File: src/rtl/seven_seg_scan_mux.sv
// Purpose : time-multiplexed N-digit seven-segment driver with frame-synchronous
//           double buffering, per-digit blanking, PWM brightness and pin polarity.
// Latency : first slot tick DIV+1 cycles after en is seen high; outputs registered.
// Backpressure: none; free-running scanner, en=0 parks it and idles the outputs.
//
// Ports:
//   clk, rst_n    clock and asynchronous active-low reset
//   en            scan enable (0 = display off, scanner parked)
//   segs_in       packed segment data, digit i at [i*SEG_W +: SEG_W]
//   blank_mask    per-digit blank (1 = all segments off for that digit)
//   duty          on-time per slot in clk cycles (>= DIV+1 means full on)
//   segment       segment drive for the selected digit
//   digit_en      one-hot digit select, all-off when idle
//   sig           1-cycle strobe on every slot change
//   frame_start   1-cycle strobe when digit 0 becomes selected
//   cur_digit     index of the currently selected digit
module seven_seg_scan_mux #(
  parameter int DIV        = 17500,
  parameter int NUM_DIGITS = 2,
  parameter int SEG_W      = 7,
  parameter int ACTIVE_LOW = 0,
  localparam int CBITS     = $clog2(DIV + 1),
  localparam int IW        = $clog2(NUM_DIGITS)
) (
  input  logic                        clk,
  input  logic                        rst_n,
  input  logic                        en,
  input  logic [NUM_DIGITS*SEG_W-1:0] segs_in,
  input  logic [NUM_DIGITS-1:0]       blank_mask,
  input  logic [CBITS-1:0]            duty,
  output logic [SEG_W-1:0]            segment,
  output logic [NUM_DIGITS-1:0]       digit_en,
  output logic                        sig,
  output logic                        frame_start,
  output logic [IW-1:0]               cur_digit
);

  localparam logic [CBITS-1:0]      DIV_C    = CBITS'(DIV);
  localparam logic [IW-1:0]         LAST_IDX = IW'(NUM_DIGITS - 1);
  // Polarity masks applied as the very last step before the output register.
  localparam logic [SEG_W-1:0]      SEG_POL  = (ACTIVE_LOW != 0) ? {SEG_W{1'b1}} : {SEG_W{1'b0}};
  localparam logic [NUM_DIGITS-1:0] DIG_POL  = (ACTIVE_LOW != 0) ? {NUM_DIGITS{1'b1}} : {NUM_DIGITS{1'b0}};

  logic [CBITS-1:0]            cnt_q, cnt_d;
  logic [IW-1:0]               idx_q, idx_d;
  logic [NUM_DIGITS*SEG_W-1:0] shadow_q, shadow_d;
  logic                        sig_q, sig_d;
  logic                        frame_start_q, frame_start_d;
  logic [SEG_W-1:0]            segment_q, segment_d;
  logic [NUM_DIGITS-1:0]       digit_en_q, digit_en_d;

  logic                        on_d;
  logic                        blank_sel;
  logic [SEG_W-1:0]            seg_sel;
  logic [NUM_DIGITS-1:0]       den_raw;

  // Prescaler, digit index and shadow capture.
  always_comb begin
    cnt_d         = cnt_q;
    idx_d         = idx_q;
    shadow_d      = shadow_q;
    sig_d         = 1'b0;
    frame_start_d = 1'b0;
    if (!en) begin
      // Park on the last digit so the first tick after re-enable lands on digit 0.
      cnt_d = '0;
      idx_d = LAST_IDX;
    end else if (cnt_q == DIV_C) begin
      cnt_d = '0;
      sig_d = 1'b1;
      if (idx_q == LAST_IDX) begin
        idx_d         = '0;
        shadow_d      = segs_in;
        frame_start_d = 1'b1;
      end else begin
        idx_d = idx_q + IW'(1);
      end
    end else begin
      cnt_d = cnt_q + CBITS'(1);
    end
  end

  // Output decode works on the post-update state so the pins follow the slot
  // in the same cycle the strobe is raised.
  always_comb begin
    on_d      = en && (cnt_d < duty);
    seg_sel   = '0;
    den_raw   = '0;
    blank_sel = 1'b0;
    for (int i = 0; i < NUM_DIGITS; i++) begin
      if (idx_d == IW'(i)) begin
        seg_sel    = shadow_d[i*SEG_W +: SEG_W];
        den_raw[i] = on_d;
        blank_sel  = blank_mask[i];
      end
    end
    segment_d  = ((on_d && !blank_sel) ? seg_sel : '0) ^ SEG_POL;
    digit_en_d = den_raw ^ DIG_POL;
  end

  always_ff @(posedge clk or negedge rst_n) begin
    if (!rst_n) begin
      cnt_q         <= '0;
      idx_q         <= LAST_IDX;
      shadow_q      <= '0;
      sig_q         <= 1'b0;
      frame_start_q <= 1'b0;
      segment_q     <= SEG_POL;
      digit_en_q    <= DIG_POL;
    end else begin
      cnt_q         <= cnt_d;
      idx_q         <= idx_d;
      shadow_q      <= shadow_d;
      sig_q         <= sig_d;
      frame_start_q <= frame_start_d;
      segment_q     <= segment_d;
      digit_en_q    <= digit_en_d;
    end
  end

  assign segment     = segment_q;
  assign digit_en    = digit_en_q;
  assign sig         = sig_q;
  assign frame_start = frame_start_q;
  assign cur_digit   = idx_q;

endmodule

File: config.mk
export PLATFORM = ihp-sg13g2
export DESIGN_NAME = seven_seg_scan_mux
export DESIGN_NICKNAME = d
export VERILOG_FILES = /design/src/rtl/seven_seg_scan_mux.sv
export SDC_FILE = /design/constraint.sdc
export NUM_CORES = 1
export LEC_CHECK = 0
export ABC_AREA = 1
export BUFFER_PORTS_ARGS = -buffer_cell sg13g2_buf_4
export CORE_ASPECT_RATIO = 1.4
export CORE_MARGIN = 25
export CORE_UTILIZATION = 59
export CTS_BUF_LIST = sg13g2_buf_16
export DETAILED_ROUTE_END_ITERATION = 12
export MAX_ROUTING_LAYER = Metal4
export PLACE_DENSITY = 0.86
export SETUP_SLACK_MARGIN = 0.4
export SYNTH_ARGS = -nofsm -noshare
export SYNTH_HDL_FRONTEND = slang
export SYNTH_SLANG_ARGS = --single-unit
File: constraint.sdc
create_clock -name clk -period 2.9 [get_ports clk]
set_clock_uncertainty 0.1 [all_clocks]
set_input_delay 0.145 -clock clk [delete_from_list [all_inputs] [get_ports clk]]
set_output_delay 0.145 -clock clk [all_outputs]
set_load 0.02 [all_outputs]
# After elaboration in Yosys (flattened, before gate mapping)

Index checks and enable logic that the tools add are counted.

Add/subtract/negate cells: 2
Eq/ne operators: 1
Reductions and logical operators: 3
Magnitude comparators: 1
Mux-type cells: 18

Operators by type and width:

| cell                                           | count |
|---|---|
| two-way mux 14 bit                             | 3 |
| two-way mux 15 bit                             | 2 |
| adder 15 x 1 -> 15 bit (second input constant) | 1 |
| equality test 15 bit (second input constant)   | 1 |
| < comparator 15 bit                            | 1 |
| two-way mux 7 bit                              | 2 |
| two-way mux 1 bit                              | 11 |
| logical AND 1 bit                              | 2 |
| adder 1 bit (second input constant)            | 1 |
| logical NOT 1 bit                              | 1 |

Logic and storage cells: 32
Register bits after elaboration: 41
Input port bits: 34

# Logic depth before layout (Yosys ltp)

Gate-level depths: netlist (run 1).

Depth after elaboration: 8
Depth in mapped cells: 25
Gate-level depth less buffers: 24

# Worst setup path before layout (run 1)

No wires, ideal clock.

Path kind: reg2reg
Start: register cnt_q[0]
End: register segment_q[0] (netlist: segment[0])
Period minus slack after synthesis: 1.858 ns
Slack: 1.042 ns
Cell stages (with the launch flop): 22
Buffers on the path: 1
Setup time: 0.122 ns
Arrival time: 1.636 ns
Required time: 2.678 ns
Cell sequence: dfrbpq_1 -> nand2_2 -> nor2_2 -> nand2_2 -> nor2_2 -> nand2_2 -> nor2_2 -> nand2_2 -> inv_2 -> nand2_2 -> nor2b_2 -> nand2_2 -> nor2_2 -> nand2_2 -> o21ai_1 -> a21oi_1 -> a22oi_1 -> nand2_1 -> nand2_2 -> nand4_1 -> buf_4 -> a21oi_2

Cells in the longest elaborated chain, start to end: 7

Ends and longest elaborated chain:

| what                                                           | line   | text |
|---|---|---|
| start, declared                                                | 44     | `logic [CBITS-1:0] cnt_q, cnt_d;` |
| start signal, assigned                                         | 111    | `cnt_q <= cnt_d;` |
| adder 15 x 1 -> 15 bit or equality test 15 bit (tied branches) | 79, 68 |  |
| two-way mux 15 bit (*)                                         | 68     | `end else if (cnt_q == DIV_C) begin` |
| two-way mux 15 bit (*)                                         | 64     | `if (!en) begin` |
| via cnt_d[14]                                                  | 44     |  |
| < comparator 15 bit (*)                                        | 86     | `on_d = en && (cnt_d < duty);` |
| logical AND 1 bit (*)                                          | 86     |  |
| logical AND 1 bit (*)                                          | 97     | `segment_d = ((on_d && !blank_sel) ? seg_sel : '0) ^ SEG_POL;` |
| two-way mux 7 bit (*)                                          | 97     |  |
| via segment_d[0]                                               | 49     | `logic [SEG_W-1:0] segment_q, segment_d;` |
| end signal, assigned                                           | 116    | `segment_q <= segment_d;` |
| end, declared                                                  | 49     |  |

Mark *: on every way through the listed nets, which the timed path passes. The rest lies on a longest branch.

# Worst setup path after layout (run 1)

Start: register cnt_q[0]
End: register segment_q[2] (netlist: segment[2])

The elaborated chain is that of the path after synthesis.

==> metrics.log, run 1 <==
[metrics] vias after detailed routing: 1872
[metrics] Cell variety after synth: 28
[metrics] post-synth net total: 292
[metrics] pins over their fanout limit: 0
[metrics] placed insts: 311
[metrics] relative contribution of the clock network to total power: 0.440
[metrics] net switching power: 0.2190 mW
[metrics] achievable frequency: 433.9 MHz
[metrics] setup repair after global routing missed its margin: no
[metrics] input/output buffers: 45
[metrics] family of cells with the greatest summed delay on the critical path: simple AND/OR/NAND/NOR gates
[metrics] uppermost layer routed: Metal4
[metrics] slowest cell on the critical path: dfrbpq_1
[metrics] power density of the placed cells: 296.3 mW/mm^2
[metrics] final routed wire length divided by cell count: 24.68 um
[metrics] fraction of synthesized cell area taken by the top area cell type: 0.5200
[metrics] critical path, cell by cell: nand2_2 > nor2_2 > nand2_2 > nor2_2 > nand2_2 > nor2_2 > nand2_2 > inv_2 > nand2_2 > nor2b_2 > nand2_2 > nor2_2 > nand2_2 > o21ai_1 > a21oi_1 > a22oi_1 > nand2_1 > nand2_2 > nand4_1 > buf_1 > a21oi_2
[metrics] switching fraction of total power: 0.1483
[metrics] count of nets after finishing: 356
[metrics] sequential cell area: 0.002009 mm^2
[metrics] die extent in y: 145.7 um
[metrics] arrival time of data at the critical path endpoint: 2.24 ns
[metrics] via density per instance: 5.725
[metrics] required time of the worst setup path: 2.83 ns
[metrics] category of the worst setup path capture point: flop
[metrics] Post-CTS Setup Bufs: 0
[metrics] Mapped Area: 0.003863 mm^2
[metrics] maximum VDD drop: 3134 uV
[metrics] standard-cell row count: 24
[metrics] max-capacitance violation count: 0
[metrics] total wire length: 8.069 mm
[metrics] sequential power share: 0.522
[metrics] area of all placed cells without fillers: 0.004982 mm^2
[metrics] syn_area_per_cell: 14.97 um^2
[metrics] Remaining DRCs: 0
[metrics] antenna cells: 0
[metrics] synthesis-to-finish area growth: 28.98%
[metrics] latest clock arrival within the worst-skew pair: 0.16 ns
[metrics] Initial Util: 0.6291
[metrics] Syn. warnings: 1
[metrics] CP Launch Type: flop
[metrics] share of layout cells above drive strength 1: 0.2416
[metrics] DIE AREA: 0.01725 mm^2
[metrics] final total power: 1.476 mW
[metrics] hold bufs inserted after CTS: 0
[metrics] Tcrit/Tclk final: 0.7947
[metrics] maximum fanout along the worst path: 7
[metrics] most common cell after layout, fill and taps aside: inv_1
[metrics] clock net sink count: 41
[metrics] Floorplan Core Area: 0.006140 mm^2
[metrics] GP Congestion: 0.6371
[metrics] final hold violations: 0
[metrics] aggregate global-route resource usage: 0.09140
[metrics] status: finished clean
[metrics] total routed wire length on the Metal2 layer: 4.797 mm
[metrics] area taken by multi-input logic gates: 0.001461 mm^2
[metrics] CTS buffer count: 9
[metrics] antenna violations before repair: 0
[metrics] cell area after placement: 0.004536 mm^2
[metrics] Final Max Slew Viols: 0
[metrics] pin count of the biggest net entering global routing: 9
[metrics] Routed Metal4 length: 407 um
[metrics] clock tree from TritonCTS: built
[metrics] logic gate share of total power: 0.038
[metrics] setup TNS after final layout: 0 ns
[metrics] sequential cell area fraction in the yosys report: 0.5200
[metrics] Synth area leader: dfrbpq_1
[metrics] fin crit period: 2.305 ns
[metrics] type of the worst setup path: flop to flop
[metrics] count of mapped cells out of synthesis: 258
[metrics] Hold Path Class: primary input to asynchronous set/reset pin
[metrics] number of tap cells added at floorplan: 0
[metrics] filler-free cell count of the finished design: 327
[metrics] TritonRoute pass-1 iters: 4
[metrics] number of global-route vias before repair: 1775
[metrics] Cell Int Power: 1.257 mW
[metrics] main area contributors after synthesis: dfrbpq_1, inv_1, nand2_1
[metrics] final antenna-violating net count: 0
[metrics] biggest cell delay along the critical path: 0.20 ns
[metrics] final hold slack: 0.07620 ns
[metrics] leakage dissipation: 112.9 nW
[metrics] detailed placement HPWL: 6.042 mm
[metrics] count of cells resized by post-cts repair: 0
[metrics] global-route wire length before repair: 12.25 mm
[metrics] global route overflow: 0
[metrics] most used cell, CP: nand2_2
[metrics] number of I/O pins: 46
[metrics] master cell of the clock root buffer: buf_16
[metrics] drt first-iter violations: 132
[metrics] leading cell types in the layout, fill and taps excluded: inv_1, buf_4, dfrbpq_1
[metrics] worst slew pin tran: 0.2429 ns
[metrics] Setup violations, final: 0
[metrics] final-layout fill cell count: 238
[metrics] number of buffers between clock root and the deepest sink: 2
[metrics] critical path buffer and inverter count: 2
[metrics] Metal3 wire len: 2.864 mm
[metrics] H-tree lvl count: 3
[metrics] flip-flop and latch count after synthesis: 41
[metrics] Slew Limit Headroom: 0.9031
[metrics] clock slew seen by the registers of the worst setup and hold paths: 0.02 ns
[metrics] horizontal die dimension: 118.4 um
## through the flow
stage	utilization	worst slack, ns
floorplan	-	1.042
global placement	0.7388	0.7183
detailed placement	0.7388	0.6568
CTS	0.8115	0.6397
global route	0.8115	0.4125
finish	0.8115	0.5954
## worst paths after layout
| path | start | to | slack (ns) | depth (start not counted) |
|---|---|---|---|---|
| worst max-delay path | cnt_q[0] | segment[2] | 0.60 | 21 |
| worst min-delay path | rst_n | digit_en[1] | 0.08 | 1 |
| worst max register to register | cnt_q[0] | segment[2] | 0.60 | 21 |
| worst min register to register | shadow_q[7] | shadow_q[7] | 0.22 | 1 |
| max in group asynchronous | rst_n | segment[2] | 2.06 | 3 |
| min in group clk | en | cnt_q[0] | 0.08 | 3 |
## sequential cells by signal, summed over array words and instances (netlist names)
| name | flops |
|---|---|
| sig | 1 |
| shadow_q | 14 |
| segment | 7 |
| digit_en | 2 |
| frame_start | 1 |
| cnt_q | 15 |
| cur_digit | 1 |
## power groups by stage
stage / Sequential [mW] / Clock (mW) / Combinational [mW]
6_report: 0.771 / 0.649 / 0.0557
5_1_grt: 0.771 / 0.676 / 0.0607
4_1_cts: 0.771 / 0.653 / 0.0561
3_5_place_dp: 0.777 / 0 / 0.0555
3_3_place_gp: 0.777 / 0 / 0.0537
2_1_floorplan: 0.778 / 0 / 0.0179
## layout make-up
class | count | area share
Sequential cell | 41 | 0.4031
Multi-Input combinational cell | 154 | 0.2932
Timing Repair Buffer | 58 | 0.1500
Clock buffer | 9 | 0.08194
Inverter | 58 | 0.06409
Clock inverter | 7 | 0.007647
## routing by layer
| metal | up-vias | GRT usage |
|---|---|---|
| Metal5 | - | - |
| Metal4 | 0 | 0.002675 |
| Metal3 | 67 | 0.08000 |
| Metal2 | 837 | 0.1948 |
| Metal1 | 968 | - |
## synth_stat cells
| cell | number |
|---|---|
| a21oi_1 | 20 |
| a21oi_2 | 7 |
| a22oi_1 | 6 |
| and2_1 | 1 |
| buf_1 | 1 |
| buf_4 | 2 |
| buf_8 | 1 |
| dfrbpq_1 | 41 |
| dlygate4sd2_1 | 1 |
| inv_1 | 56 |
| inv_2 | 2 |
| mux2_1 | 7 |
| nand2_1 | 39 |
| nand2_2 | 8 |
| nand2b_1 | 3 |
| nand2b_2 | 1 |
| nand3_1 | 8 |
| nand3b_1 | 1 |
| nand4_1 | 3 |
| nor2_1 | 28 |
| nor2_2 | 4 |
| nor2b_1 | 3 |
| nor2b_2 | 1 |
| nor3_1 | 5 |
| nor3_2 | 2 |
| nor4_1 | 1 |
| o21ai_1 | 3 |
| xnor2_1 | 3 |
## cells by family after synthesis
| group | synth area share |
|---|---|
| DFF | 0.5200 |
| muxes | 0.03288 |
| buffers and inverters | 0.1019 |
| xor gates and xnor gates | 0.01127 |
| and+or+nand+nor | 0.2367 |
| AOI/OAI and AO/OA | 0.09718 |
Note: power is estimated with default switching activity, not from simulation.
==> run 2: changes to the inputs <==
--- a/config.mk
+++ b/config.mk
@@ -9,11 +9,11 @@
 export BUFFER_PORTS_ARGS = -buffer_cell sg13g2_buf_4
 export CORE_ASPECT_RATIO = 1.4
 export CORE_MARGIN = 25
-export CORE_UTILIZATION = 59
+export CORE_UTILIZATION = 55
 export CTS_BUF_LIST = sg13g2_buf_16
 export DETAILED_ROUTE_END_ITERATION = 12
 export MAX_ROUTING_LAYER = Metal4
-export PLACE_DENSITY = 0.86
+export PLACE_DENSITY = 0.81
 export SETUP_SLACK_MARGIN = 0.4
 export SYNTH_ARGS = -nofsm -noshare
 export SYNTH_HDL_FRONTEND = slang
==> constraint.sdc (replaced) <==
create_clock -name clk -period 2.4 [get_ports clk]
set_clock_uncertainty 0.1 [all_clocks]
set_input_delay 0.12 -clock clk [delete_from_list [all_inputs] [get_ports clk]]
set_output_delay 0.12 -clock clk [all_outputs]
set_load 0.02 [all_outputs]
==> metrics.log, run 2 (synthesized netlist as in run 1, its figures left out) <==
[metrics] status: finished clean
[metrics] total routed wire length on the Metal2 layer: 4.508 mm
[metrics] relative contribution of the clock network to total power: 0.436
[metrics] DIE AREA: 0.01802 mm^2
[metrics] family of cells with the greatest summed delay on the critical path: simple AND/OR/NAND/NOR gates
[metrics] Metal3 wire len: 3.010 mm
[metrics] worst slew pin tran: 0.2386 ns
[metrics] global route overflow: 0
[metrics] Tcrit/Tclk final: 0.8349
[metrics] achievable frequency: 499.1 MHz
[metrics] setup slack after layout: 0.3963 ns
[metrics] Remaining DRCs: 0
[metrics] Slew Limit Headroom: 0.9049
[metrics] total wire length: 7.960 mm
[metrics] Setup violations, final: 0
[metrics] pin count of the biggest net entering global routing: 9
[metrics] critical path, cell by cell: nand2_2 > nor2_2 > nand2_2 > nor2_2 > nand2_2 > nor2_2 > nand2_2 > inv_2 > nand2_2 > nor2b_2 > nand2_2 > nor2_2 > nand2_2 > o21ai_1 > a21oi_2 > a22oi_1 > nand2_1 > nand2_2 > nand4_1 > buf_4 > a21oi_2
[metrics] sequential power share: 0.525
[metrics] required time of the worst setup path: 2.34 ns
[metrics] area taken by multi-input logic gates: 0.001495 mm^2
[metrics] Floorplan Core Area: 0.006623 mm^2
[metrics] master cell of the clock root buffer: buf_16
[metrics] drt first-iter violations: 147
[metrics] final hold violations: 0
[metrics] antenna cells: 0
[metrics] uppermost layer routed: Metal4
[metrics] CTS buffer count: 9
[metrics] maximum fanout along the worst path: 7
[metrics] pins over their fanout limit: 0
[metrics] most used cell, CP: nand2_2
[metrics] utilization of the core after routing: 0.7789
[metrics] net switching power: 0.2572 mW
[metrics] CP Launch Type: flop
[metrics] Hold Path Class: primary input to asynchronous set/reset pin
[metrics] category of the worst setup path capture point: flop
[metrics] TritonRoute pass-1 iters: 4
[metrics] detailed placement HPWL: 6.006 mm
[metrics] number of buffers between clock root and the deepest sink: 2
[metrics] horizontal die dimension: 120.8 um
[metrics] setup slack at placement: 0.1803 ns
[metrics] clock slew seen by the registers of the worst setup and hold paths: 0.02 ns
[metrics] Cell Int Power: 1.522 mW
[metrics] type of the worst setup path: flop to flop
[metrics] count of nets after finishing: 372
[metrics] latest clock arrival within the worst-skew pair: 0.16 ns
[metrics] critical path buffer and inverter count: 2
[metrics] leakage dissipation: 130.0 nW
[metrics] leading cell types in the layout, fill and taps excluded: inv_1, buf_4, nand2_1, dfrbpq_1, buf_1
[metrics] share of layout cells above drive strength 1: 0.2770
[metrics] number of I/O pins: 46
[metrics] most common cell after layout, fill and taps aside: inv_1
[metrics] Routed Metal4 length: 441 um
[metrics] number of global-route vias before repair: 1844
[metrics] setup TNS after final layout: 0 ns
[metrics] number of tap cells added at floorplan: 0
[metrics] final-layout fill cell count: 286
[metrics] final antenna-violating net count: 0
[metrics] top register by number of flip-flops: cnt_q
[metrics] vias after detailed routing: 1902
[metrics] input/output buffers: 45
[metrics] fin crit period: 2.004 ns
[metrics] GP Congestion: 0.6391
[metrics] Initial Util: 0.5833
[metrics] setup repair after global routing missed its margin: yes
[metrics] slowest cell on the critical path: dfrbpq_2
[metrics] final routed wire length divided by cell count: 23.21 um
[metrics] antenna violations before repair: 0
[metrics] biggest cell delay along the critical path: 0.20 ns
[metrics] global-route wire length before repair: 12.20 mm
[metrics] aggregate global-route resource usage: 0.08823
[metrics] synthesis-to-finish area growth: 33.54%
[metrics] arrival time of data at the critical path endpoint: 1.94 ns
[metrics] standard-cell row count: 25
[metrics] switching fraction of total power: 0.1445
[metrics] H-tree lvl count: 3
[metrics] via density per instance: 5.545
[metrics] maximum VDD drop: 4353 uV
[metrics] die extent in y: 149.2 um
[metrics] Largest register FFs: 15
[metrics] clock tree from TritonCTS: built
[metrics] sequential cell area: 0.002018 mm^2
[metrics] clock net sink count: 41
[metrics] power density of the placed cells: 345.0 mW/mm^2
[metrics] final total power: 1.780 mW
[metrics] hold bufs inserted after CTS: 0
[metrics] max-capacitance violation count: 0
[metrics] Final Max Slew Viols: 0
[metrics] logic gate share of total power: 0.039
==> run 2: layout make-up <==
cell class / count / area share
flip-flops and latches: 41 / 0.3911
clock inverters: 7 / 0.007387
clock buffers: 9 / 0.07914
multi-input cells: 154 / 0.2898
repair buffers: 74 / 0.1702
inverters: 58 / 0.06226
==> run 2: final timing paths <==
check	slack, ns	end	cells after the start	from
setup / recovery	0.40	segment[3]	21	cnt_q[0]
max in group asynchronous	1.46	segment[2]	4	rst_n
min in group clk	0.07	cnt_q[0]	3	en
hold reg to reg	0.22	shadow_q[7]	1	shadow_q[7]
hold / removal	0.04	cnt_q[11]	1	rst_n
setup reg to reg	0.40	segment[3]	21	cnt_q[0]
==> run 2: what timing repair did <==
item / 4_1_cts / 5_1_grt
pin swaps: 8 / 7
hold endpoints to repair: 0 / 0
setup endpoints to repair: 7 / 9
gates resized for setup: 9 / 9
setup buffers: 11 / 5
==> run 2: worst reg2reg max path, stage by stage, from the launching register on <==
cell and delay [ns]:
dfrbpq_2 0.20, nand2_2 0.06, nor2_2 0.07, nand2_2 0.06, nor2_2 0.07, nand2_2 0.07
nor2_2 0.07, nand2_2 0.07, inv_2 0.04, nand2_2 0.06, nor2b_2 0.07, nand2_2 0.06
nor2_2 0.08, nand2_2 0.08, o21ai_1 0.13, a21oi_2 0.06, a22oi_1 0.09, nand2_1 0.08
nand2_2 0.05, nand4_1 0.11, buf_4 0.14, a21oi_2 0.06
==> run 2: power by group through the flow <==
stage          registers [mW]  logic [mW]  clock network, mW
2_1_floorplan           0.939      0.0216                  0
3_3_place_gp            0.939      0.0661                  0
3_5_place_dp            0.939      0.0673                  0
4_1_cts                 0.933      0.0694              0.784
5_1_grt                 0.934      0.0772              0.815
6_report                0.934      0.0702              0.776
==> run 2: metrics by stage <==
step	std cells	hold slack (ns)	cell area, um^2
4_1_cts	338	0.03649	5093
5_1_grt	343	0.03617	5158
2_1_floorplan	258	0.1170	3863
3_5_place_dp	311	0.2058	4536
6_report	343	0.04276	5158
3_3_place_gp	311	0.2056	4536
==> run 2: per-layer routing <==
metal   vias up  global-route usage
Metal2      829              0.1804
Metal3       72             0.08399
Metal4        0            0.001575
Metal1     1001                   -
Metal5        -                   -
==> run 3: changes to the inputs <==
==> constraint.sdc (replaced) <==
create_clock -name clk -period 1.9 [get_ports clk]
set_clock_uncertainty 0.1 [all_clocks]
set_input_delay 0.095 -clock clk [delete_from_list [all_inputs] [get_ports clk]]
set_output_delay 0.095 -clock clk [all_outputs]
set_load 0.02 [all_outputs]
==> metrics.log, run 3 (synthesized netlist as in run 1, its figures left out) <==
[metrics] number of buffers between clock root and the deepest sink: 2
[metrics] number of tap cells added at floorplan: 0
[metrics] leakage dissipation: 125.0 nW
[metrics] cell area after placement: 0.004734 mm^2
[metrics] Final Max Slew Viols: 0
[metrics] achievable frequency: 495.1 MHz
[metrics] final antenna-violating net count: 0
[metrics] hold bufs inserted after CTS: 0
[metrics] Slew Limit Headroom: 0.8958
[metrics] setup slack after layout: -0.1198 ns
[metrics] Floorplan Core Area: 0.006623 mm^2
[metrics] final routed wire length divided by cell count: 23.31 um
[metrics] pin count of the biggest net entering global routing: 9
[metrics] horizontal die dimension: 120.8 um
[metrics] Setup violations, final: 9
[metrics] drt first-iter violations: 161
[metrics] CP Launch Type: flop
[metrics] number of global-route vias before repair: 1981
[metrics] aggregate global-route resource usage: 0.09406
[metrics] DIE AREA: 0.01802 mm^2
[metrics] synthesis-to-finish area growth: 39.36%
[metrics] input/output buffers: 45
[metrics] final total power: 2.255 mW
[metrics] biggest cell delay along the critical path: 0.19 ns
[metrics] GP Congestion: 0.6133
[metrics] critical path buffer and inverter count: 2
[metrics] family of cells with the greatest summed delay on the critical path: simple AND/OR/NAND/NOR gates
[metrics] number of I/O pins: 46
[metrics] slowest cell on the critical path: dfrbpq_2
[metrics] die extent in y: 149.2 um
[metrics] clock net sink count: 41
[metrics] category of the worst setup path capture point: flop
[metrics] TritonRoute pass-1 iters: 4
[metrics] top register by number of flip-flops: cnt_q
[metrics] status: finished, violations left
[metrics] required time of the worst setup path: 1.84 ns
[metrics] share of layout cells above drive strength 1: 0.3204
[metrics] clock tree from TritonCTS: built
[metrics] critical path, cell by cell: nand2_2 > nor2_2 > nand2_2 > nor2_2 > nand2_2 > nor2_2 > inv_1 > nand2_1 > nand3_1 > nand2_1 > o21ai_1 > nor2_1 > nand2_1 > nand2_1 > nand2_1 > nand2_1 > nand2_1 > nand2_1 > nand2_2 > nand2_2 > nand2_2 > nand4_1 > buf_4 > a21oi_2
[metrics] total wire length: 8.437 mm
[metrics] max-capacitance violation count: 0
[metrics] latest clock arrival within the worst-skew pair: 0.16 ns
[metrics] antenna cells: 0
[metrics] final hold violations: 0
[metrics] CTS buffer count: 9
[metrics] type of the worst setup path: flop to flop
[metrics] maximum VDD drop: 3758 uV
[metrics] clock slew seen by the registers of the worst setup and hold paths: 0.02 ns
[metrics] Hold Path Class: primary input to flop
[metrics] setup repair after global routing missed its margin: yes
[metrics] arrival time of data at the critical path endpoint: 1.96 ns
[metrics] area of all placed cells without fillers: 0.005383 mm^2
[metrics] Initial Util: 0.5833
[metrics] most common cell after layout, fill and taps aside: inv_1
[metrics] power density of the placed cells: 418.8 mW/mm^2
[metrics] leading cell types in the layout, fill and taps excluded: inv_1, buf_4, dfrbpq_1, buf_1, nand2_1
[metrics] most used cell, CP: nand2_1
[metrics] pins over their fanout limit: 0
[metrics] maximum fanout along the worst path: 7
[metrics] global route overflow: 0
[metrics] Largest register FFs: 15
[metrics] violated checks: setup timing
[metrics] count of nets after finishing: 391
[metrics] via density per instance: 5.395
[metrics] global-route wire length before repair: 13.00 mm
[metrics] H-tree lvl count: 3
[metrics] antenna violations before repair: 0
[metrics] Remaining DRCs: 0
[metrics] Tcrit/Tclk final: 1.063
[metrics] master cell of the clock root buffer: buf_16
[metrics] vias after detailed routing: 1953
[metrics] standard-cell row count: 25
[metrics] final hold slack: 0.01825 ns
[metrics] worst slew pin tran: 0.2612 ns
[metrics] setup TNS after final layout: -0.8539 ns
[metrics] final-layout fill cell count: 252
[metrics] utilization of the core after routing: 0.8129
[metrics] fin crit period: 2.020 ns
[metrics] detailed placement HPWL: 6.423 mm
[run 3: worst reg2reg max path, stage by stage, from the launching register on]
cell and delay, ns:
dfrbpq_2 0.19, nand2_2 0.06, nor2_2 0.07, nand2_2 0.07, nor2_2 0.07, nand2_2 0.06, nor2_2 0.09, inv_1 0.08
nand2_1 0.05, nand3_1 0.11, nand2_1 0.09, o21ai_1 0.06, nor2_1 0.06, nand2_1 0.07, nand2_1 0.04, nand2_1 0.06
nand2_1 0.04, nand2_1 0.05, nand2_1 0.05, nand2_2 0.07, nand2_2 0.05, nand2_2 0.06, nand4_1 0.05, buf_4 0.13
a21oi_2 0.07
[run 3: path summary, 6_finish.rpt]
path | start | endpoint | slack [ns] | cells past startpoint
max | cnt_q[1] | segment[4] | -0.12 | 24
min | segs_in[3] | shadow_q[3] | 0.02 | 3
max reg2reg | cnt_q[1] | segment[4] | -0.12 | 24
min reg2reg | shadow_q[8] | shadow_q[8] | 0.22 | 1
max in group asynchronous | rst_n | cnt_q[8] | 1.17 | 3
min in group asynchronous | rst_n | shadow_q[5] | 0.05 | 1
[run 3: repair_timing]
item,CTS,global route
gates resized for setup,16,17
setup endpoints to repair,20,24
cloned,0,0
setup buffers,8,3
pin swaps,18,16
[run 3: layer usage]
metal	vias to the layer above	GRT usage	routed length, um
Metal2	840	0.1885	4718
Metal3	72	0.09050	3099
Metal5	-	-	0
Metal4	0	0.004201	619
Metal1	1041	-	-
[run 3: metrics by stage]
stage	cells	worst slack, ns
global placement	335	0.0006127
global route	362	-0.2822
CTS	359	-0.07925
floorplan	258	0.05228
detailed placement	335	-0.09976
finish	362	-0.1198
[run 3: where the power goes]
part	switching [mW]	internal [mW]
logic	0.0458	0.0512
clock network	0.280	0.698
registers	0.00272	1.18
total	0.329	1.93
[run 3: layout make-up]
cell class,instances,area [um^2],area share
flip-flops and latches,41,2018,0.3748
clock inverters,7,38.10,0.007078
repair buffers,93,1054,0.1958
clock buffers,9,408.2,0.07583
multi-input cells,154,1544,0.2868
inverters,58,321.1,0.05966
